This run uses the ASAP7 PDK with modified .lib files. The gates' delay, capacitance and power values were changed, so the results differ from those of the original ASAP7. The other PDK files (.lef, .gds, wire RC) are unchanged.

## config.mk

```make
export PLATFORM = asap7
export DESIGN_NAME = alu
export DESIGN_NICKNAME = d
export VERILOG_FILES = /design/src/rtl/alu_pkg.sv /design/src/rtl/alu_addsub.sv /design/src/rtl/alu.sv
export SDC_FILE = /design/constraint.sdc
export NUM_CORES = 1
export LEC_CHECK = 0
export BUFFER_PORTS_ARGS = -buffer_cell BUFx2_ASAP7_75t_R
export CAP_MARGIN = 10
export CORE_UTILIZATION = 65
export CORNER = TC
export CTS_CLUSTER_SIZE = 28
export DETAILED_ROUTE_END_ITERATION = 6
export PLACE_DENSITY = 0.89
export SLEW_MARGIN = 10
export SYNTH_ARGS = -nofsm -noshare
export SYNTH_HDL_FRONTEND = slang
export SYNTH_HIERARCHICAL = 1
export SYNTH_MINIMUM_KEEP_SIZE = 0
export SYNTH_SLANG_ARGS = --single-unit
export TC_NLDM_LIB_FILES = /design/modified/asap7sc7p5t_AO_RVT_TT_nldm_211120.lib /design/modified/asap7sc7p5t_INVBUF_RVT_TT_nldm_220122.lib /design/modified/asap7sc7p5t_OA_RVT_TT_nldm_211120.lib /design/modified/asap7sc7p5t_SIMPLE_RVT_TT_nldm_211120.lib /design/modified/asap7sc7p5t_SEQ_RVT_TT_nldm_220123.lib
```

## constraint.sdc

```tcl
# times in ps, capacitances in fF
create_clock -name clk -period 1450 [get_ports clk]
set_input_delay 145 -clock clk [delete_from_list [all_inputs] [get_ports clk]]
set_output_delay 145 -clock clk [all_outputs]
set_load 1 [all_outputs]
```

## src/rtl/alu_pkg.sv

```systemverilog
// Shared opcode encodings and status-flag layout for the piRISC integer ALU.
// Opcode = {alt, funct3[2:0], rtype}; SLTU/SRL/SRA decode only with ALU_SHIFT_EXT_EN.
package alu_pkg;

  localparam logic [4:0] OP_ADD  = 5'b00001;
  localparam logic [4:0] OP_SUB  = 5'b10001;
  localparam logic [4:0] OP_SLL  = 5'b00011;
  localparam logic [4:0] OP_SLT  = 5'b00101;
  localparam logic [4:0] OP_SLTU = 5'b00111;
  localparam logic [4:0] OP_XOR  = 5'b01001;
  localparam logic [4:0] OP_SRL  = 5'b01011;
  localparam logic [4:0] OP_SRA  = 5'b11011;
  localparam logic [4:0] OP_OR   = 5'b01101;
  localparam logic [4:0] OP_AND  = 5'b01111;

  typedef struct packed {
    logic ovf;
    logic carry;
    logic neg;
    logic zero;
  } alu_flags_t;

endpackage

```

## src/rtl/alu_addsub.sv

```systemverilog
// WIDTH-bit adder/subtractor (a + b, or a + ~b + 1) with carry-out and signed overflow.
// The subtract path doubles as the signed/unsigned comparator for SLT/SLTU.
module alu_addsub #(
  parameter int WIDTH = 32
) (
  input  logic [WIDTH-1:0] a_i,
  input  logic [WIDTH-1:0] b_i,
  input  logic             sub_i,
  output logic [WIDTH-1:0] sum_o,
  output logic             carry_o,
  output logic             ovf_o
);

  logic [WIDTH-1:0] b_eff;
  logic [WIDTH:0]   total;

  assign b_eff   = sub_i ? ~b_i : b_i;
  assign total   = {1'b0, a_i} + {1'b0, b_eff} + {{WIDTH{1'b0}}, sub_i};
  assign sum_o   = total[WIDTH-1:0];
  assign carry_o = total[WIDTH];
  // Overflow when effective operand signs match but the result sign flips.
  assign ovf_o   = (a_i[WIDTH-1] == b_eff[WIDTH-1]) && (sum_o[WIDTH-1] != a_i[WIDTH-1]);

endmodule

```

## src/rtl/alu.sv

```systemverilog
// Combinational RV32I R-type ALU with a registered {ovf, carry, neg, zero} status register.
// Define ALU_SHIFT_EXT_EN to add SLTU, SRL and SRA.
module alu
  import alu_pkg::*;
#(
  parameter int WIDTH    = 32,
  parameter int OP_WIDTH = 5
) (
  output logic [WIDTH-1:0]    out,
  input  logic [OP_WIDTH-1:0] opcode,
  input  logic [WIDTH-1:0]    a,
  input  logic [WIDTH-1:0]    b,
  input  logic                clk,
  input  logic                rst,
  output logic [3:0]          flags
);

  localparam int SHW = $clog2(WIDTH);

  logic [WIDTH-1:0] sum;
  logic             add_carry;
  logic             add_ovf;
  logic             sub_sel;
  logic             lt_s;
  logic [SHW-1:0]   shamt;
  alu_flags_t       flags_d;
  alu_flags_t       flags_q;

  // Everything except ADD runs the adder in subtract mode (SUB, SLT, SLTU compare).
  assign sub_sel = (opcode != OP_ADD);
  assign shamt   = b[SHW-1:0];

  alu_addsub #(.WIDTH(WIDTH)) u_addsub (
    .a_i     (a),
    .b_i     (b),
    .sub_i   (sub_sel),
    .sum_o   (sum),
    .carry_o (add_carry),
    .ovf_o   (add_ovf)
  );

  assign lt_s = sum[WIDTH-1] ^ add_ovf;

  always_comb begin
    out = '0;
    case (opcode)
      OP_ADD:  out = sum;
      OP_SUB:  out = sum;
      OP_SLL:  out = a << shamt;
      OP_SLT:  out = {{(WIDTH-1){1'b0}}, lt_s};
      OP_XOR:  out = a ^ b;
      OP_OR:   out = a | b;
      OP_AND:  out = a & b;
`ifdef ALU_SHIFT_EXT_EN
      // a - b borrows exactly when a < b unsigned.
      OP_SLTU: out = {{(WIDTH-1){1'b0}}, ~add_carry};
      OP_SRL:  out = a >> shamt;
      OP_SRA:  out = $signed(a) >>> shamt;
`endif
      default: out = '0;
    endcase
  end

  always_comb begin
    flags_d       = '0;
    flags_d.zero  = (out == '0);
    flags_d.neg   = out[WIDTH-1];
    if ((opcode == OP_ADD) || (opcode == OP_SUB)) begin
      flags_d.carry = add_carry;
      flags_d.ovf   = add_ovf;
    end
  end

  always_ff @(posedge clk) begin
    if (rst) flags_q <= '0;
    else     flags_q <= flags_d;
  end

  assign flags = flags_q;

endmodule

```

## asap7_excerpts/config.mk

```make
# Some lines of asap7/config.mk
# The design's config.mk overrides what is set with ?=.
export DONT_USE_CELLS          = *x1p*_ASAP7* *xp*_ASAP7*
export DONT_USE_CELLS          += SDF* ICG*
export IO_PLACER_H             ?= M4
export IO_PLACER_V             ?= M5
export MIN_ROUTING_LAYER       ?= M2
export MIN_CLK_ROUTING_LAYER   ?= M4
export MAX_ROUTING_LAYER       ?= M7
```

## asap7_excerpts/tech.lef

```lef
# Some lines of asap7/lef/asap7_tech_1x_201209.lef
LAYER M2
  TYPE ROUTING ;
  DIRECTION HORIZONTAL ;
  WIDTH 0.018 ;
  PITCH 0.045 0.036 ;
END M2
LAYER M3
  TYPE ROUTING ;
  DIRECTION VERTICAL ;
  PITCH 0.036 ;
  WIDTH 0.018 ;
END M3
LAYER M4
  TYPE ROUTING ;
  DIRECTION HORIZONTAL ;
  PITCH 0.048 ;
  WIDTH 0.024 ;
END M4
LAYER M5
  TYPE ROUTING ;
  DIRECTION VERTICAL ;
  PITCH 0.048 ;
  WIDTH 0.024 ;
END M5
LAYER M6
  TYPE ROUTING ;
  DIRECTION HORIZONTAL ;
  PITCH 0.064 ;
  WIDTH 0.032 ;
END M6
LAYER M7
  TYPE ROUTING ;
  DIRECTION VERTICAL ;
  PITCH 0.064 ;
  WIDTH 0.032 ;
  TYPE ROUTING ;
  DIRECTION VERTICAL ;
END M7
# Some lines of asap7/lef/asap7sc7p5t_28_R_1x_220121a.lef
SITE asap7sc7p5t
  CLASS CORE ;
  SIZE 0.054 BY 0.270 ;
END asap7sc7p5t
```

## asap7_excerpts/setRC.tcl

```tcl
# Some lines of asap7/setRC.tcl
# Resistance in kohm and capacitance in fF, per um of wire. Final timing uses extracted values instead.
set_layer_rc -layer M2 -resistance 4.62311E-02 -capacitance 1.84542E-01
set_layer_rc -layer M3 -resistance 3.63251E-02 -capacitance 1.53955E-01
set_layer_rc -layer M4 -resistance 2.03083E-02 -capacitance 1.89434E-01
set_layer_rc -layer M5 -resistance 1.93005E-02 -capacitance 1.71593E-01
set_layer_rc -layer M6 -resistance 1.18619E-02 -capacitance 1.76146E-01
set_layer_rc -layer M7 -resistance 1.25311E-02 -capacitance 1.47030E-01
set_wire_rc -signal -resistance 3.23151E-02 -capacitance 1.73323E-01
set_wire_rc -clock -resistance 5.13971E-02 -capacitance 1.44549E-01
```

## asap7_excerpts/modified/cells.lib

```liberty
/* Modified .lib (not the original ASAP7 values) */
/* Excerpt of the modified library that the flow read. Cells: for some kinds of gate, the type with
   the most instances after synthesis of the first run. It also covers part of the worst setup path
   after synthesis of the first run. Some of that path's arcs have their delay table, with only the
   index points near the path's slews and loads. Of an arc's conditions, only those that set its
   delay on the path are kept. Further tables are examples, with their first few index points only.
   All files have the units and conditions of the first. Other cells, attributes and tables are
   omitted. */
/* /design/modified/asap7sc7p5t_AO_RVT_TT_nldm_211120.lib (modified) */
library (asap7sc7p5t_AO_RVT_TT_nldm_211120) {
  delay_model : table_lookup;
  capacitive_load_unit (1,ff);
  leakage_power_unit : "1pW";
  time_unit : "1ps";
  voltage_unit : "1V";
  nom_voltage : 0.7;
  lu_table_template (delay_template_7x7_x1) {
    variable_1 : input_net_transition;
    variable_2 : total_output_net_capacitance;
  }
  power_lut_template (power_template_7x7_x1) {
    variable_1 : input_transition_time;
    variable_2 : total_output_net_capacitance;
  }
  cell (AO21x1_ASAP7_75t_R) {
    area : 0.08748;
    leakage_power () {
      value : 98.2797;
    }
    pin (Y) {
      direction : output;
      function : "(A1 * A2) + (B)";
      max_capacitance : 46.08;
      internal_power () {
        related_pin : "B";
        when : "(!A1 * !A2)";
        rise_power (power_template_7x7_x1) {
          index_1 ("5, 10, 20");
          index_2 ("0.72, 1.44");
          values ( \
            "0.145544, 0.151381", \
            "0.139553, 0.145061", \
            "0.133684, 0.138326" \
          );
        }
      }
    }
    pin (A1) {
      direction : input;
      capacitance : 0.617188;
    }
    pin (A2) {
      direction : input;
      capacitance : 0.632722;
    }
    pin (B) {
      direction : input;
      capacitance : 0.633518;
    }
  }
  cell (AOI211x1_ASAP7_75t_R) {
    area : 0.17496;
    pin (Y) {
      direction : output;
      function : "(!A1 * !B * !C) + (!A2 * !B * !C)";
      max_capacitance : 46.08;
      timing () {
        related_pin : "B";
        timing_sense : negative_unate;
        timing_type : combinational;
        when : "(!A1 * A2 * !C)";
        cell_rise (delay_template_7x7_x1) {
          index_1 ("10, 20");
          index_2 ("0.72, 1.44");
          values ( \
            "12.6426, 16.4419", \
            "14.8567, 18.6984" \
          );
        }
      }
    }
    pin (A1) {
      direction : input;
      capacitance : 0.911701;
    }
    pin (A2) {
      direction : input;
      capacitance : 1.00461;
    }
    pin (B) {
      direction : input;
      capacitance : 0.977546;
    }
    pin (C) {
      direction : input;
      capacitance : 1.07025;
    }
  }
}
/* /design/modified/asap7sc7p5t_INVBUF_RVT_TT_nldm_220122.lib (modified) */
library (asap7sc7p5t_INVBUF_RVT_TT_nldm_211120) {
  lu_table_template (delay_template_7x7_x1) {
    variable_1 : input_net_transition;
    variable_2 : total_output_net_capacitance;
  }
  cell (BUFx2_ASAP7_75t_R) {
    area : 0.0729;
    leakage_power () {
      value : 87.3126;
    }
    pin (Y) {
      direction : output;
      function : "A";
      max_capacitance : 92.16;
      timing () {
        related_pin : "A";
        timing_sense : positive_unate;
        timing_type : combinational;
        cell_fall (delay_template_7x7_x1) {
          index_1 ("5, 10, 20, 40");
          index_2 ("2.88, 5.76, 11.52, 23.04");
          values ( \
            "18.0749, 22.4956, 30.6253, 46.4467", \
            "19.5087, 23.93, 32.0601, 47.9105", \
            "22.528, 26.893, 35.1088, 50.9514", \
            "28.0741, 32.5128, 40.6757, 56.4477" \
          );
        }
      }
    }
    pin (A) {
      direction : input;
      capacitance : 0.625106;
    }
  }
  cell (INVx1_ASAP7_75t_R) {
    area : 0.04374;
    leakage_power () {
      value : 31.2069;
    }
    pin (Y) {
      direction : output;
      function : "!A";
      max_capacitance : 46.08;
      timing () {
        related_pin : "A";
        timing_sense : negative_unate;
        timing_type : combinational;
        cell_fall (delay_template_7x7_x1) {
          index_1 ("20, 40");
          index_2 ("0.72, 1.44");
          values ( \
            "5.15411, 6.82089", \
            "6.76719, 9.08953" \
          );
        }
      }
    }
    pin (A) {
      direction : input;
      capacitance : 0.737714;
    }
  }
}
/* /design/modified/asap7sc7p5t_OA_RVT_TT_nldm_211120.lib (modified) */
library (asap7sc7p5t_OA_RVT_TT_nldm_211120) {
  lu_table_template (delay_template_7x7_x1) {
    variable_1 : input_net_transition;
    variable_2 : total_output_net_capacitance;
  }
  cell (OA211x2_ASAP7_75t_R) {
    area : 0.11664;
    leakage_power () {
      value : 126.757;
    }
    pin (Y) {
      direction : output;
      function : "(A1 * B * C) + (A2 * B * C)";
      max_capacitance : 92.16;
    }
    pin (A1) {
      direction : input;
      capacitance : 0.488092;
    }
    pin (A2) {
      direction : input;
      capacitance : 0.516908;
    }
    pin (B) {
      direction : input;
      capacitance : 0.393812;
    }
    pin (C) {
      direction : input;
      capacitance : 0.404454;
    }
  }
  cell (OA31x2_ASAP7_75t_R) {
    area : 0.2187;
    pin (Y) {
      direction : output;
      function : "(A1 * B1) + (A2 * B1) + (A3 * B1)";
      max_capacitance : 92.16;
      timing () {
        related_pin : "A2";
        timing_sense : positive_unate;
        timing_type : combinational;
        cell_rise (delay_template_7x7_x1) {
          index_1 ("20, 40, 80");
          index_2 ("1.44, 2.88");
          values ( \
            "18.898, 21.3376", \
            "22.7142, 25.1486", \
            "28.5106, 31.033" \
          );
        }
      }
    }
    pin (A1) {
      direction : input;
      capacitance : 0.881756;
    }
    pin (A2) {
      direction : input;
      capacitance : 0.886317;
    }
    pin (A3) {
      direction : input;
      capacitance : 1.06364;
    }
    pin (B1) {
      direction : input;
      capacitance : 0.5018;
    }
  }
}
/* /design/modified/asap7sc7p5t_SIMPLE_RVT_TT_nldm_211120.lib (modified) */
library (asap7sc7p5t_SIMPLE_RVT_TT_nldm_211120) {
  lu_table_template (delay_template_7x7_x1) {
    variable_1 : input_net_transition;
    variable_2 : total_output_net_capacitance;
  }
  power_lut_template (power_template_7x7_x1) {
    variable_1 : input_transition_time;
    variable_2 : total_output_net_capacitance;
  }
  cell (AND2x2_ASAP7_75t_R) {
    area : 0.08748;
    leakage_power () {
      value : 103.352;
    }
    pin (Y) {
      direction : output;
      function : "(A * B)";
      max_capacitance : 92.16;
      timing () {
        related_pin : "A";
        timing_sense : positive_unate;
        timing_type : combinational;
        cell_rise (delay_template_7x7_x1) {
          index_1 ("5, 10");
          index_2 ("1.44, 2.88, 5.76");
          values ( \
            "16.2859, 19.289, 24.5067", \
            "17.3011, 20.2952, 25.5329" \
          );
        }
      }
    }
    pin (A) {
      direction : input;
      capacitance : 0.439827;
    }
    pin (B) {
      direction : input;
      capacitance : 0.478953;
    }
  }
  cell (FAx1_ASAP7_75t_R) {
    area : 0.20412;
    pin (CON) {
      direction : output;
      function : "(!A * !B) + (!A * !CI) + (!B * !CI)";
      max_capacitance : 46.08;
      timing () {
        related_pin : "CI";
        timing_sense : negative_unate;
        timing_type : combinational;
        when : "(!A * B)";
        cell_rise (delay_template_7x7_x1) {
          index_1 ("5, 10");
          index_2 ("2.88, 5.76, 11.52");
          values ( \
            "18.2477, 29.7856, 52.7814", \
            "19.0271, 30.6733, 53.6801" \
          );
        }
      }
    }
    pin (SN) {
      direction : output;
      function : "(A * B * !CI) + (A * !B * CI) + (!A * B * CI) + (!A * !B * !CI)";
      max_capacitance : 46.08;
    }
    pin (A) {
      direction : input;
      capacitance : 1.46157;
    }
    pin (B) {
      direction : input;
      capacitance : 1.59737;
    }
    pin (CI) {
      direction : input;
      capacitance : 1.19557;
    }
  }
  cell (MAJx2_ASAP7_75t_R) {
    area : 0.13122;
    leakage_power () {
      value : 135.682;
    }
    pin (Y) {
      direction : output;
      function : "(A * B) + (A * C) + (B * C)";
      max_capacitance : 92.16;
    }
    pin (A) {
      direction : input;
      capacitance : 0.478094;
    }
    pin (B) {
      direction : input;
      capacitance : 0.902168;
    }
    pin (C) {
      direction : input;
      capacitance : 0.767208;
    }
  }
  cell (NAND2x1_ASAP7_75t_R) {
    area : 0.08748;
    leakage_power () {
      value : 85.7614;
    }
    pin (Y) {
      direction : output;
      function : "(!A) + (!B)";
      max_capacitance : 46.08;
      timing () {
        related_pin : "B";
        timing_sense : negative_unate;
        timing_type : combinational;
        cell_fall (delay_template_7x7_x1) {
          index_1 ("10, 20, 40");
          index_2 ("0.72, 1.44");
          values ( \
            "6.51498, 8.2196", \
            "8.17264, 10.487", \
            "10.323, 13.5194" \
          );
        }
      }
      internal_power () {
        related_pin : "B";
        rise_power (power_template_7x7_x1) {
          index_1 ("5, 10");
          index_2 ("0.72, 1.44, 2.88");
          values ( \
            "0.162872, 0.169351, 0.174598", \
            "0.156464, 0.16154, 0.167412" \
          );
        }
      }
    }
    pin (A) {
      direction : input;
      capacitance : 0.891165;
    }
    pin (B) {
      direction : input;
      capacitance : 0.891298;
    }
  }
  cell (NOR2x1_ASAP7_75t_R) {
    area : 0.08748;
    leakage_power () {
      value : 42.6727;
    }
    pin (Y) {
      direction : output;
      function : "(!A * !B)";
      max_capacitance : 46.08;
      timing () {
        related_pin : "A";
        timing_sense : negative_unate;
        timing_type : combinational;
        cell_rise (delay_template_7x7_x1) {
          index_1 ("5, 10, 20");
          index_2 ("0.72, 1.44");
          values ( \
            "6.55228, 8.53302", \
            "7.6138, 9.61018", \
            "9.2992, 11.5207" \
          );
        }
      }
    }
    pin (A) {
      direction : input;
      capacitance : 1.17159;
    }
    pin (B) {
      direction : input;
      capacitance : 1.1901;
    }
  }
  cell (OR3x1_ASAP7_75t_R) {
    area : 0.08748;
    leakage_power () {
      value : 92.8593;
    }
    pin (Y) {
      direction : output;
      function : "(A) + (B) + (C)";
      max_capacitance : 46.08;
    }
    pin (A) {
      direction : input;
      capacitance : 0.556018;
    }
    pin (B) {
      direction : input;
      capacitance : 0.519878;
    }
    pin (C) {
      direction : input;
      capacitance : 0.520147;
    }
  }
  cell (OR5x1_ASAP7_75t_R) {
    area : 0.11664;
    pin (Y) {
      direction : output;
      function : "(A) + (B) + (C) + (D) + (E)";
      max_capacitance : 46.08;
      timing () {
        related_pin : "E";
        timing_sense : positive_unate;
        timing_type : combinational;
        cell_fall (delay_template_7x7_x1) {
          index_1 ("10, 20, 40");
          index_2 ("2.88, 5.76");
          values ( \
            "32.0853, 38.609", \
            "33.1214, 39.6441", \
            "34.9001, 41.4219" \
          );
        }
      }
    }
    pin (A) {
      direction : input;
      capacitance : 0.485661;
    }
    pin (B) {
      direction : input;
      capacitance : 0.441487;
    }
    pin (C) {
      direction : input;
      capacitance : 0.439926;
    }
    pin (D) {
      direction : input;
      capacitance : 0.440518;
    }
    pin (E) {
      direction : input;
      capacitance : 0.475587;
    }
  }
  cell (XNOR2x2_ASAP7_75t_R) {
    area : 0.16038;
    leakage_power () {
      value : 184.499;
    }
    pin (Y) {
      direction : output;
      function : "(A * B) + (!A * !B)";
      max_capacitance : 92.16;
      internal_power () {
        related_pin : "B";
        when : "!A";
        rise_power (power_template_7x7_x1) {
          index_1 ("5, 10");
          index_2 ("1.44, 2.88");
          values ( \
            "0.543557, 0.552257", \
            "0.539163, 0.547502" \
          );
        }
      }
    }
    pin (A) {
      direction : input;
      capacitance : 1.04074;
    }
    pin (B) {
      direction : input;
      capacitance : 1.00617;
    }
  }
  cell (XOR2x2_ASAP7_75t_R) {
    area : 0.16038;
    pin (Y) {
      direction : output;
      function : "(A * !B) + (!A * B)";
      max_capacitance : 92.16;
      timing () {
        related_pin : "A";
        timing_sense : positive_unate;
        timing_type : combinational;
        when : "!B";
        cell_fall (delay_template_7x7_x1) {
          index_1 ("20, 40");
          index_2 ("1.44, 2.88");
          values ( \
            "20.6111, 23.0317", \
            "24.9838, 27.4057" \
          );
        }
      }
    }
    pin (A) {
      direction : input;
      capacitance : 0.985296;
    }
    pin (B) {
      direction : input;
      capacitance : 1.04007;
    }
  }
}
/* /design/modified/asap7sc7p5t_SEQ_RVT_TT_nldm_220123.lib (modified) */
library (asap7sc7p5t_SEQ_RVT_TT_nldm_220123) {
  lu_table_template (delay_template_7x7) {
    variable_1 : input_net_transition;
    variable_2 : total_output_net_capacitance;
  }
  cell (DFFHQNx1_ASAP7_75t_R) {
    area : 0.2916;
    leakage_power () {
      value : 183.79;
    }
    pin (QN) {
      direction : output;
      function : "IQN";
      max_capacitance : 46.08;
      timing () {
        related_pin : "CLK";
        timing_sense : non_unate;
        timing_type : rising_edge;
        cell_rise (delay_template_7x7) {
          index_1 ("5, 10");
          index_2 ("0.72, 1.44, 2.88");
          values ( \
            "36.5708, 40.3716, 46.562", \
            "37.9168, 41.722, 47.9137" \
          );
        }
      }
    }
    pin (CLK) {
      direction : input;
      capacitance : 0.436757;
    }
    pin (D) {
      direction : input;
      capacitance : 0.514116;
    }
    ff (IQN,IQNN) {
      clocked_on : "CLK";
      next_state : "!D";
    }
  }
}
```

# results with the modified .lib
## Word level (Yosys, flattened, before mapping)

Cells that the tools add are included.

| storage, ports and cells | value |
|---|---|
| register bits | 4 |
| bits of input ports | 71 |
| output and inout bits | 36 |
| word-level logic and storage cells | 30 |

| cells by class | value |
|---|---|
| add/sub/neg operators | 2 |
| eq/ne operators | 10 |
| shift operators | 1 |
| multiplexer cells | 2 |
| bitwise gates (word level) | 6 |
| reduce and logical (&&, ||, !) cells | 5 |

Operators with widths:

| operator | count |
|---|---|
| case mux 32 bit (6 select lines) | 1 |
| adder 32 x 32 -> 33 bit | 1 |
| adder 33 x 1 -> 33 bit | 1 |
| AND 32 bit | 1 |
| zero test 32 bit | 1 |
| 2-to-1 mux 32 bit | 1 |
| NOT 32 bit | 1 |
| OR 32 bit | 1 |
| << shifter 32 x 5 -> 32 bit | 1 |
| bitwise XOR 32 bit | 1 |
| equality test 5 x 4 -> 1 bit, second input constant | 3 |
| equality test 5 x 1 -> 1 bit, second input constant | 1 |
| equality test 5 x 2 -> 1 bit, second input constant | 1 |
| equality test 5 x 3 -> 1 bit, second input constant | 1 |
| equality test 5 bit, second input constant | 1 |
| != test 5 x 1 -> 1 bit, second input constant | 1 |
| OR reduction 2 bit | 2 |
| equality test 1 bit | 1 |
| logical AND 1 bit | 1 |
| logical OR 1 bit | 1 |
| != test 1 bit | 1 |
| NOT 1 bit | 1 |
| bitwise XOR 1 bit | 1 |

## Depth between registers and ports, before layout

Gate-level depths: netlist of the first run.

| depth | value |
|---|---|
| depth in word-level cells | 9 |
| gate-level depth with buffers | 22 |
| gate-level depth less buffers | 18 |

## By module

The synthesis of the first run kept the hierarchy.

Modules (own cells, without submodules):

| module | times used | cells each | area each (µm²) | seq. area each (µm²) |
|---|---|---|---|---|
| alu_addsub | 1 | 547 | 59.895 | 0.000 |
| alu | 1 | 557 | 56.993 | 1.166 |

## Worst setup path before layout of the first run

OpenSTA, ideal clock, no wires.

| timing | value |
|---|---|
| path type | input to output |
| start point | in opcode[2] |
| end point | out out[30] |
| arrival | 599.4 ps |
| required time | 1305.0 ps |
| path slack | 705.6 ps |
| stages on the path | 20 |
| buffers on the path | 6 |
| cells stage by stage | BUFx2 > OR5x1 > BUFx3 > BUFx3 > BUFx3 > BUFx2 > BUFx2 > XOR2x2 > FAx1 > NAND2x1 > MAJx2 > AO32x1 > AO21x2 > AOI21x1 > OA31x2 > XNOR2x2 > AO32x1 > AO21x1 > AOI211x1 > INVx1 |

| between the ends | value |
|---|---|
| cells in the longest elaborated chain, start to end | 5 |
| elaborated cells between the ends (all ways) | 13 |
| those cells by class | add/sub: 2; eq/ne: 8; mux: 2; reduce/logical: 1 |

Ends and longest elaborated chain:

| element | line | text |
|---|---|---|
| start, declared | alu.sv:10 | `input logic [OP_WIDTH-1:0] opcode,` |
| != test 5 x 1 -> 1 bit (*) | alu.sv:30 | `assign sub_sel = (opcode != OP_ADD);` |
| net sub_sel | alu.sv:23 | `logic sub_sel;` |
| 2-to-1 mux 32 bit | alu_addsub.sv:17 | `assign b_eff = sub_i ? ~b_i : b_i;` |
| adder 32 x 32 -> 33 bit | alu_addsub.sv:18 | `assign total = {1'b0, a_i} + {1'b0, b_eff} + {{WIDTH{1'b0}}, sub_i};` |
| adder 33 x 1 -> 33 bit (*) | alu_addsub.sv:18 |  |
| net sum[30] | alu.sv:20 | `logic [WIDTH-1:0] sum;` |
| case mux 32 bit (6 select lines) (*) | alu.sv:46 | `case (opcode)` |
| end, declared | alu.sv:9 | `output logic [WIDTH-1:0] out,` |

The timed path passes the listed nets; every way through them passes the cells marked *.

## Worst setup path after layout of the first run

| timing | value |
|---|---|
| start point | in opcode[2] |
| end point | out out[0] |

| between the ends | value |
|---|---|
| cells in the longest elaborated chain, start to end | 8 |
| elaborated cells between the ends (all ways) | 17 |
| those cells by class | add/sub: 2; eq/ne: 10; mux: 2; bitwise: 1; reduce/logical: 2 |

Ends and longest elaborated chain:

| element | line | text |
|---|---|---|
| != test 5 x 1 -> 1 bit (*) | alu.sv:30 |  |
| net sub_sel | alu.sv:23 |  |
| 2-to-1 mux 32 bit | alu_addsub.sv:17 |  |
| adder 32 x 32 -> 33 bit | alu_addsub.sv:18 |  |
| adder 33 x 1 -> 33 bit | alu_addsub.sv:18 |  |
| != test 1 bit | alu_addsub.sv:22 | `assign ovf_o = (a_i[WIDTH-1] == b_eff[WIDTH-1]) && (sum_o[WIDTH-1] != a_i[WIDTH-1]);` |
| logical AND 1 bit (*) | alu_addsub.sv:22 |  |
| net add_ovf | alu.sv:22 | `logic add_ovf;` |
| bitwise XOR 1 bit (*) | alu.sv:42 | `assign lt_s = sum[WIDTH-1] ^ add_ovf;` |
| case mux 32 bit (6 select lines) (*) | alu.sv:46 |  |

Marked as above.

## Use of the excerpt's cells after synthesis of the first run

Cells by type:

| library cell | count | area of all instances (µm²) |
|---|---|---|
| AO21x1 | 114 | 9.973 |
| NAND2x1 | 103 | 9.010 |
| INVx1 | 102 | 4.461 |
| AND2x2 | 78 | 6.823 |
| XNOR2x2 | 77 | 12.349 |
| OA211x2 | 67 | 7.815 |
| OR3x1 | 46 | 4.024 |
| BUFx2 | 44 | 3.208 |
| NOR2x1 | 40 | 3.499 |
| AOI211x1 | 15 | 2.624 |
| XOR2x2 | 13 | 2.085 |
| OA31x2 | 7 | 1.531 |
| DFFHQNx1 | 4 | 1.166 |
| OR5x1 | 3 | 0.350 |
| MAJx2 | 2 | 0.262 |
| FAx1 | 1 | 0.204 |
| types not in the excerpt (30) | 388 | 47.502 |
| all cells | 1104 | 116.888 |

## Slew, load and delay along the worst setup path after synthesis of the first run

OpenSTA, ideal clock, no wires.

| launch | value |
|---|---|
| path type | input to output |
| input arrival | 145.0 ps |

Arcs:

| library cell | timing arc | edges | input transition (ps) | fanout | load (fF) | arc delay (ps) | output arrival (ps) |
|---|---|---|---|---|---|---|---|
| BUFx2 | A to Y | fall to fall | 0.0 | 10 | 5.35 | 20.4 | 165.4 |
| OR5x1 | E to Y | fall to fall | 18.7 | 8 | 5.18 | 38.2 | 203.6 |
| BUFx3 | A to Y | fall to fall | 25.5 | 10 | 5.85 | 25.1 | 228.7 |
| BUFx3 | A to Y | fall to fall | 15.1 | 10 | 5.60 | 21.8 | 250.5 |
| BUFx3 | A to Y | fall to fall | 14.4 | 10 | 7.37 | 23.3 | 273.8 |
| BUFx2 | A to Y | fall to fall | 17.6 | 10 | 9.51 | 31.5 | 305.4 |
| BUFx2 | A to Y | fall to fall | 30.2 | 10 | 10.35 | 36.3 | 341.6 |
| XOR2x2 | A to Y | fall to fall | 32.6 | 1 | 1.20 | 23.0 | 364.6 |
| FAx1 | CI to CON | fall to rise | 7.6 | 3 | 3.14 | 19.7 | 384.3 |
| NAND2x1 | B to Y | rise to fall | 37.3 | 1 | 0.77 | 10.2 | 394.5 |
| MAJx2 | C to Y | fall to fall | 11.8 | 2 | 1.42 | 14.9 | 409.4 |
| AO32x1 | A1 to Y | fall to fall | 6.2 | 4 | 2.77 | 31.7 | 441.1 |
| AO21x2 | A1 to Y | fall to fall | 22.3 | 3 | 3.24 | 30.2 | 471.3 |
| AOI21x1 | A2 to Y | fall to rise | 15.5 | 3 | 2.97 | 19.5 | 490.8 |
| OA31x2 | A2 to Y | rise to rise | 29.7 | 1 | 1.01 | 20.0 | 510.8 |
| XNOR2x2 | B to Y | rise to fall | 7.3 | 1 | 0.44 | 21.6 | 532.5 |
| AO32x1 | B2 to Y | fall to fall | 5.8 | 1 | 0.63 | 25.3 | 557.8 |
| AO21x1 | B to Y | fall to fall | 10.2 | 1 | 0.98 | 20.6 | 578.4 |
| AOI211x1 | B to Y | fall to rise | 10.3 | 2 | 1.16 | 15.0 | 593.5 |
| INVx1 | A to Y | rise to fall | 21.8 | 1 | 1.00 | 6.0 | 599.4 |

| end of the path | value |
|---|---|
| arrival | 599.4 ps |
| required time | 1305.0 ps |
| path slack | 705.6 ps |

# results with the modified .lib
==> results of run 1 <==
==> cell type report <==
class                   instances  area share (%)
clock buffers                   3          0.2485
inverters                     103           3.669
multi-input cells             935           86.14
flip-flops and latches          4          0.9467
well taps                      98           2.320
repair buffers                109           6.675
==> path summary, 6_finish.rpt <==
path / from / to / slack (ps) / cells after the start
setup / recovery: opcode[2] / out[0] / 643 / 16
hold / removal: rst / flags[1]$_SDFF_PP0_ / 121 / 2
==> kinds of logic after synthesis <==
kind of cell | synth area share, %
AO/OA/AOI/OAI | 47.77
XOR/XNOR | 13.25
adder cells (fa/ha/maj) | 0.3992
buffers and inverters | 8.208
flip-flops | 0.9979
AND/OR/NAND/NOR | 29.38
==> cell usage after synthesis (all sizes together), types with 11 or more instances <==
cell type,count,area [µm²]
AO221,57,8.311
OA21,50,5.103
AOI221,11,2.245
OR2,28,2.449
XOR2,13,2.085
XNOR2,83,13.40
AND3,41,3.587
AND2,81,7.261
OAI21,15,1.750
OR3,46,4.024
AO32,40,4.666
AOI21,24,2.799
INV,103,4.520
BUF,62,5.074
NAND2,103,9.010
OA211,67,7.815
AOI211,15,2.624
AO21,115,10.07
NOR2,40,3.499
AO22,35,4.607
==> worst max-delay path, stage by stage <==
cell and delay, ps:
BUFx2 31, OR5x1 73, BUFx3 73, AND3x1 39, AO21x1 27, AOI211x1 14, AO221x1 33, OA211x2 24
OA211x2 24, AO22x2 25, XOR2x2 25, AND5x1 35, AO221x1 21, AOI211x1 13, INVx1 8, BUFx2 15
==> per-stage QoR <==
stage	util (%)	power [mW]	hold slack, ps
after floorplan	-	0.09543	141.8
after global placement	69.46	0.1162	157.1
after detailed placement	69.64	0.1174	158.1
after CTS	69.82	0.1241	120.4
after global routing	69.82	0.1290	119.8
final	69.82	0.1260	120.6
==> layer usage <==
layer  GRT usage (%)  part of all wire (%)
M3             34.14                    50
M7                 0                     0
M2             36.19                    30
M5             1.982                   2.8
M6                 0                     0
M4             4.483                    18
==> where the power goes <==
| group | switching [mW] | internal, mW | total, mW |
|---|---|---|---|
| Sequential | 0.0000184 | 0.00315 | 0.00317 |
| Combinational | 0.0566 | 0.0597 | 0.116 |
| Clock | 0.00130 | 0.00518 | 0.00648 |
==> results.json, run 1 <==
{
  "status": "finished clean",
  "diodes": 0,
  "yosys_most_used_dff": "DFFHQNx1",
  "path_class": "in -> out",
  "placedCellCount": 1249,
  "multi_input_area_um2": 106.1,
  "largest_register_ff_count": 4,
  "regArea_um2": 1.166,
  "fp-row-count": 49,
  "wirelength_mm": 3.345,
  "pin_count": 107,
  "final_cell_mix": "114 x AO21x1, 106 x BUFx2, 103 x NAND2x1",
  "syn-num-nets": 1176,
  "globalRouteOverflowTotal": 0,
  "cp_max_fo": 56,
  "htree_levels": 1,
  "dieArea_um2": 237.4,
  "post-place-ws_ps": 667.5,
  "wl_m3_mm": 1.664,
  "placed_cell_area_um2": 122.9,
  "m4_length_um": 586,
  "syn_inst": 1104,
  "cts_tree": "built",
  "post-route-cell-area_um2": 123.2,
  "die_y_um": 15.41,
  "grt_pass1_vias": 9913,
  "cap_viol_max_count": 0,
  "cts_hold_buf": 0,
  "drt_first_pass_iters": 4,
  "fin_ws_ps": 643.4,
  "fill_cells": 929,
  "worstPathRequired_ps": 1305,
  "final_cells": 1252,
  "fin_tns_setup_ps": 0,
  "endpoint_kind": "primary output",
  "grt_pass1_wl_mm": 5.073,
  "cts_setup_buffers": 0,
  "post-route-period-util_pct": 55.63,
  "die_x_um": 15.41,
  "drive_above_1_share_pct": 39.34,
  "slew_viol_final": 0,
  "relSlewSlack_pct": 28.36,
  "wire_per_inst_um": 2.672,
  "port_buffers": 106,
  "core_area_um2": 176.5,
  "place.gp.congestion": 0.6576,
  "initial_utilization_pct": 66.24,
  "ys_types": 46,
  "postRouteAntennaNets": 0,
  "arrival_ps": 662,
  "netlist_area_um2": 116.9,
  "power.density_mw_per_mm2": 1022,
  "startpoint_type": "input pin",
  "fin_nets": 1228,
  "grt_max_degree": 75,
  "rsz0062_at_grt": "no",
  "root_buffer": "BUFx4",
  "dr.first_iter.drc_count": 376,
  "area_growth_syn_to_layout_pct": 5.401,
  "vias": 11730,
  "ys_seq_area_share_pct": 0.9979,
  "clockBufferDepth": 2,
  "setup_viol": 0,
  "cts-resized-gates": 0,
  "peakVddDrop_uv": 300.5,
  "finalCriticalPeriod_ps": 806.6,
  "tightest_slew_ps": 229.2,
  "leakage_nw": 74.65,
  "ys_warn_count": 33,
  "ys_ff_latch": 4,
  "mostFrequentLayoutCell": "AO21x1",
  "fmax_ghz": 1.240,
  "cts_buffers": 3,
  "hold_violations": 0,
  "grtUsageTotal_pct": 16.01,
  "hold_class": "in -> reg",
  "avgSynthCellArea_um2": 0.1059,
  "vias_per_cell": 9.368,
  "dp_hpwl_mm": 2.677,
  "cts.sinks": 4,
  "drc": 0,
  "wl_m2_um": 999,
  "async_flop_share_pct": 0,
  "clk_pin_slew_ps": 8
}
Note: power is estimated with default switching activity, not from simulation.
==> run 2, diff against run 1 <==
--- a/config.mk
+++ b/config.mk
@@ -5,13 +5,14 @@
 export SDC_FILE = /design/constraint.sdc
 export NUM_CORES = 1
 export LEC_CHECK = 0
+export ABC_AREA = 1
 export BUFFER_PORTS_ARGS = -buffer_cell BUFx2_ASAP7_75t_R
 export CAP_MARGIN = 10
-export CORE_UTILIZATION = 65
+export CORE_UTILIZATION = 62
 export CORNER = TC
 export CTS_CLUSTER_SIZE = 28
 export DETAILED_ROUTE_END_ITERATION = 6
-export PLACE_DENSITY = 0.89
+export PLACE_DENSITY = 0.85
 export SLEW_MARGIN = 10
 export SYNTH_ARGS = -nofsm -noshare
 export SYNTH_HDL_FRONTEND = slang
==> constraint.sdc (replaced) <==
# times in ps, capacitances in fF
create_clock -name clk -period 790 [get_ports clk]
set_input_delay 79 -clock clk [delete_from_list [all_inputs] [get_ports clk]]
set_output_delay 79 -clock clk [all_outputs]
set_load 1 [all_outputs]
# results with the modified .lib
==> run 2 against run 1 <==
  * Non-clock buffer count unchanged
  * Die area rose by 12%
  * Final cell count increased by 21%
  * Wire length fell by 12%
  * Critical path type unchanged
==> results.json, run 2 <==
{
  "grt_pass1_wl_mm": 4.632,
  "synth_top_area_share_pct": 24.32,
  "clockPowerShare_pct": 4.8,
  "fin_nets": 1487,
  "grtUsageTotal_pct": 13.36,
  "fmax_ghz": 1.859,
  "worstPathRequired_ps": 711,
  "synth_area_leader_cell": "OAI21x1",
  "post-route-util_pct": 66.77,
  "relSlewSlack_pct": 36.84,
  "slowest_delay_ps": 75,
  "final_cell_mix": "346 x INVx1, 265 x OAI21x1, 174 x NOR2x1",
  "combPwrFrac_pct": 92.8,
  "peakVddDrop_uv": 579.5,
  "cts_tree": "built",
  "port_buffers": 106,
  "hold_class": "in -> reg",
  "worstPathCellList": "BUFx2 > INVx1 > NAND2x2 > OR3x1 > XOR2x2 > XOR2x2 > NAND2x1 > OR2x2 > OR2x6 > NOR2x2 > INVx1 > OAI21x1 > XOR2x1 > XNOR2x2 > NOR2x1 > NOR2x1 > NAND3x2 > BUFx2",
  "core_area_um2": 200.2,
  "diodes": 0,
  "drc": 0,
  "placedCellCount": 1514,
  "arrival_ps": 459,
  "async_flop_share_pct": 0,
  "cts_setup_buffers": 0,
  "initial_utilization_pct": 63.49,
  "cts_hold_buf": 0,
  "synth_most_common_cell": "INVx1",
  "synth-simple-area-share_pct": 34.35,
  "root_buffer": "BUFx4",
  "vias": 10530,
  "htree_levels": 1,
  "die_x_um": 16.32,
  "leakage_nw": 77.44,
  "status": "finished clean",
  "avgSynthCellArea_um2": 0.09434,
  "setup_viol": 0,
  "yosys_most_used_dff": "DFFHQNx1",
  "tightest_slew_ps": 202.1,
  "yosys.area_share.adder_pct": 1.193,
  "cts.sinks": 4,
  "clockBufferDepth": 2,
  "cts_buffers": 3,
  "synth_comb_area_leader": "simple AND/OR/NAND/NOR gates",
  "wire_per_inst_um": 1.942,
  "fin_tns_setup_ps": 0,
  "ys_seq_area_share_pct": 0.9179,
  "startpoint_type": "input pin",
  "vias_per_cell": 6.941,
  "mostFrequentLayoutCell": "INVx1",
  "p_int_uw": 109.7,
  "path_class": "in -> out",
  "wl_m2_mm": 1.036,
  "dp_hpwl_mm": 2.548,
  "die_y_um": 16.32,
  "endpoint_kind": "primary output",
  "cp_top_family": "simple AND/OR/NAND/NOR gates",
  "synthTopCellsByCount": "346 x INVx1, 265 x OAI21x1, 174 x NOR2x1",
  "ys_types": 35,
  "synthXorXnorAreaFrac_pct": 15.51,
  "critPathBufInv": 4,
  "drt_first_pass_iters": 4,
  "postRouteAntennaNets": 0,
  "finalCriticalPeriod_ps": 538.1,
  "seq_power_share_pct": 2.4,
  "pin_count": 107,
  "post-route-period-util_pct": 68.11,
  "dr.first_iter.drc_count": 185,
  "cts-resized-gates": 0,
  "final_cells": 1517,
  "rsz0062_at_grt": "no",
  "syn-num-nets": 1419,
  "synth_top_cells_by_area": "OAI21x1 24%, NOR2x1 12%, INVx1 12%",
  "place.gp.congestion": 0.6327,
  "p_switching_uw": 137.3,
  "top_layer": "M5",
  "area_growth_syn_to_layout_pct": 5.163,
  "wirelength_mm": 2.946,
  "globalRouteOverflowTotal": 0,
  "power.density_mw_per_mm2": 1849,
  "slew_viol_final": 0,
  "hold_violations": 0,
  "whs_ps": 63.80,
  "fp-row-count": 52,
  "cap_viol_max_count": 0,
  "syn_inst": 1347,
  "netSwitchingFraction_pct": 55.58,
  "slowest_stage": "OR3x1",
  "dieArea_um2": 266.2,
  "wl_m3_mm": 1.481,
  "largest_register_ff_count": 4,
  "netlist_area_um2": 127.1,
  "clk_pin_slew_ps": 8,
  "synth_compound_area_share_pct": 32.03,
  "grt_pass1_vias": 9621,
  "ys_ff_latch": 4,
  "ys_warn_count": 33,
  "cp_max_fo": 32,
  "m4_length_um": 369,
  "drive_above_1_share_pct": 22.15,
  "grt_max_degree": 43
}
## run 2: routing by layer
| metal | up-vias | global-route usage, % |
|---|---|---|
| M1 | 4241 | - |
| M2 | 5532 | 31.31 |
| M3 | 694 | 29.00 |
| M4 | 63 | 1.956 |
| M5 | 0 | 1.569 |
| M6 | 0 | 0 |
| M7 | - | 0 |
## run 2: worst paths after layout
path	from	to	slack (ps)	depth (start not counted)
hold / removal	rst	flags[3]$_SDFF_PP0_	64	3
setup / recovery	opcode[2]	out[0]	252	18
## run 2: final cells by class
cell class                 count  area (µm²)
clock buffer                   3      0.3062
fill                        1093       66.51
inverter                     353       15.56
multi-input combinational    944       105.6
tap                          104       3.033
timing repair buffer         109       7.990
sequential                     4       1.166
## run 2: power by group through the flow
stage	clock, mW	combinational (mW)	sequential, mW
final	0.0119	0.229	0.00591
after global routing	0.0123	0.238	0.00591
after CTS	0.0119	0.228	0.00591
after detailed placement	0	0.227	0.00602
after global placement	0	0.225	0.00602
after floorplan	0	0.190	0.00602
## run 2: metrics by stage
stage / total power, mW / setup WS (ps) / area (µm²)
2_1_floorplan: 0.1961 / 364.2 / 127.1
3_3_place_gp: 0.2314 / 269.5 / 133.3
3_5_place_dp: 0.2333 / 266.4 / 133.3
4_1_cts: 0.2457 / 265.5 / 133.6
5_1_grt: 0.2565 / 244.2 / 133.6
6_report: 0.2471 / 251.9 / 133.6
## run 2: cell families after synthesis
kind of cell             after synthesis
flip-flops                             4
AND/OR/NAND/NOR                      467
AO/OA/AOI/OAI                        344
buffers and inverters                399
XOR/XNOR                             122
adder cells (fa/ha/maj)               11
==> run 3, diff against run 2 <==
--- a/config.mk
+++ b/config.mk
@@ -5,14 +5,14 @@
 export SDC_FILE = /design/constraint.sdc
 export NUM_CORES = 1
 export LEC_CHECK = 0
-export ABC_AREA = 1
+export ABC_AREA = 0
 export BUFFER_PORTS_ARGS = -buffer_cell BUFx2_ASAP7_75t_R
 export CAP_MARGIN = 10
-export CORE_UTILIZATION = 62
+export CORE_UTILIZATION = 61
 export CORNER = TC
 export CTS_CLUSTER_SIZE = 28
 export DETAILED_ROUTE_END_ITERATION = 6
-export PLACE_DENSITY = 0.85
+export PLACE_DENSITY = 0.84
 export SLEW_MARGIN = 10
 export SYNTH_ARGS = -nofsm -noshare
 export SYNTH_HDL_FRONTEND = slang
==> constraint.sdc (replaced) <==
# times in ps, capacitances in fF
create_clock -name clk -period 556 [get_ports clk]
set_input_delay 55.6 -clock clk [delete_from_list [all_inputs] [get_ports clk]]
set_output_delay 55.6 -clock clk [all_outputs]
set_load 1 [all_outputs]
# results with the modified .lib
==> run 3 against run 2 <==
  * Hold slack lost 35 ps
  * Clock power grew 50%
  * Power grew 34%
  * Global-route usage grew 2.4 points
  * Wire length grew 16%
  * Via count grew 12%
  * Final cell count shrank 17%
  * Utilization is essentially flat
  * Count of clock-buffer cells in the layout is the same
  * Non-clock buffer count grew 9
==> results.json, run 3 (synthesis gave the netlist of run 1 again) <==
{
  "dp_hpwl_mm": 2.749,
  "diodes": 0,
  "rsz0062_at_grt": "no",
  "fin_nets": 1237,
  "startpoint_type": "input pin",
  "multi_input_area_um2": 106.1,
  "root_buffer": "BUFx4",
  "die_y_um": 15.84,
  "port_buffers": 106,
  "postRouteAntennaNets": 0,
  "cts_hold_buf": 0,
  "drive_above_1_share_pct": 39.90,
  "die_x_um": 15.84,
  "pin_count": 107,
  "final_cells": 1263,
  "wirelength_mm": 3.423,
  "htree_levels": 1,
  "dieArea_um2": 251.0,
  "placedCellCount": 1260,
  "path_class": "in -> out",
  "cts-resized-gates": 0,
  "area_growth_syn_to_layout_pct": 6.137,
  "status": "finished clean",
  "vias_per_cell": 9.338,
  "initial_utilization_pct": 62.88,
  "mostFrequentLayoutCell": "AO21x1",
  "wire_per_inst_um": 2.710,
  "grt_max_degree": 75,
  "cap_viol_max_count": 0,
  "grt_pass1_vias": 9921,
  "core_area_um2": 185.9,
  "peakVddDrop_uv": 837.2,
  "cts_tree": "built",
  "leakage_nw": 75.52,
  "cp_max_fo": 74,
  "drt_first_pass_iters": 7,
  "globalRouteOverflowTotal": 0,
  "regArea_um2": 1.166,
  "power.density_mw_per_mm2": 2665,
  "dr.first_iter.drc_count": 385,
  "worstPathCellList": "BUFx2 > INVx1 > OR5x2 > BUFx10 > BUFx3 > OR3x1 > AND2x2 > OR3x1 > OA211x2 > OA211x2 > AO22x2 > XOR2x2 > AND5x1 > AO221x1 > AOI211x1 > INVx1 > BUFx2",
  "cp_top_family": "buffers and inverters",
  "endpoint_kind": "primary output",
  "fill_cells": 1038,
  "worstPathRequired_ps": 500,
  "cts.sinks": 4,
  "fin_tns_setup_ps": 0,
  "cts_setup_buffers": 0,
  "setup_viol": 0,
  "fp-row-count": 50,
  "vias": 11790,
  "post-route-period-util_pct": 91.81,
  "grt_pass1_wl_mm": 5.102,
  "tightest_slew_ps": 182.4,
  "largest_register_ff_count": 4,
  "slew_viol_final": 0,
  "grtUsageTotal_pct": 15.77,
  "slowest_delay_ps": 47,
  "cts_buffers": 3,
  "clk_pin_slew_ps": 10,
  "final_cell_mix": "114 x AO21x1, 106 x BUFx2, 103 x NAND2x1",
  "arrival_ps": 455,
  "place.gp.congestion": 0.6688,
  "relSlewSlack_pct": 43.01,
  "critPathBufInv": 6,
  "hold_violations": 0,
  "drc": 0,
  "fmax_ghz": 1.959,
  "clockBufferDepth": 2,
  "hold_class": "in -> reg",
  "slowest_stage": "BUFx3",
  "finalCriticalPeriod_ps": 510.5
}
run 3: layout make-up:
class | count | share of cell area, %
Clock buffer | 3 | 0.2468
Inverter | 103 | 3.643
Multi-Input combinational cell | 935 | 85.56
Sequential cell | 4 | 0.9402
Tap cell | 100 | 2.350
Timing Repair Buffer | 118 | 7.263
run 3: path summary, 6_finish.rpt:
| path | start | endpoint | cells past startpoint |
|---|---|---|---|
| min | rst | flags[1]$_SDFF_PP0_ | 2 |
| max | opcode[0] | out[0] | 17 |
run 3: layer usage:
| metal | global-route usage (%) | up-vias | routed length [µm] |
|---|---|---|---|
| M7 | 0 | - | 0 |
| M2 | 35.17 | 6154 | 1032 |
| M6 | 0 | 0 | 1 |
| M4 | 5.041 | 128 | 607 |
| M3 | 33.06 | 1265 | 1679 |
| M5 | 2.627 | 2 | 102 |
| M1 | - | 4245 | - |
run 3: through the flow:
step	hold WS, ps	utilization (%)	power [mW]	worst slack, ps	area (µm²)
floorplan	52.38	-	0.2491	0.3624	117.2
global placement	68.16	66.57	0.3053	42.12	123.8
detailed placement	68.19	66.57	0.3077	38.22	123.8
CTS	28.62	66.74	0.3258	53.56	124.1
global route	28.31	66.74	0.3385	40.43	124.1
finish	28.74	66.74	0.3306	45.54	124.1
run 3: power by group:
part	switching (mW)	internal, mW
clock network	0.00424	0.0135
logic	0.148	0.157
registers	0.0000618	0.00819
total	0.152	0.178
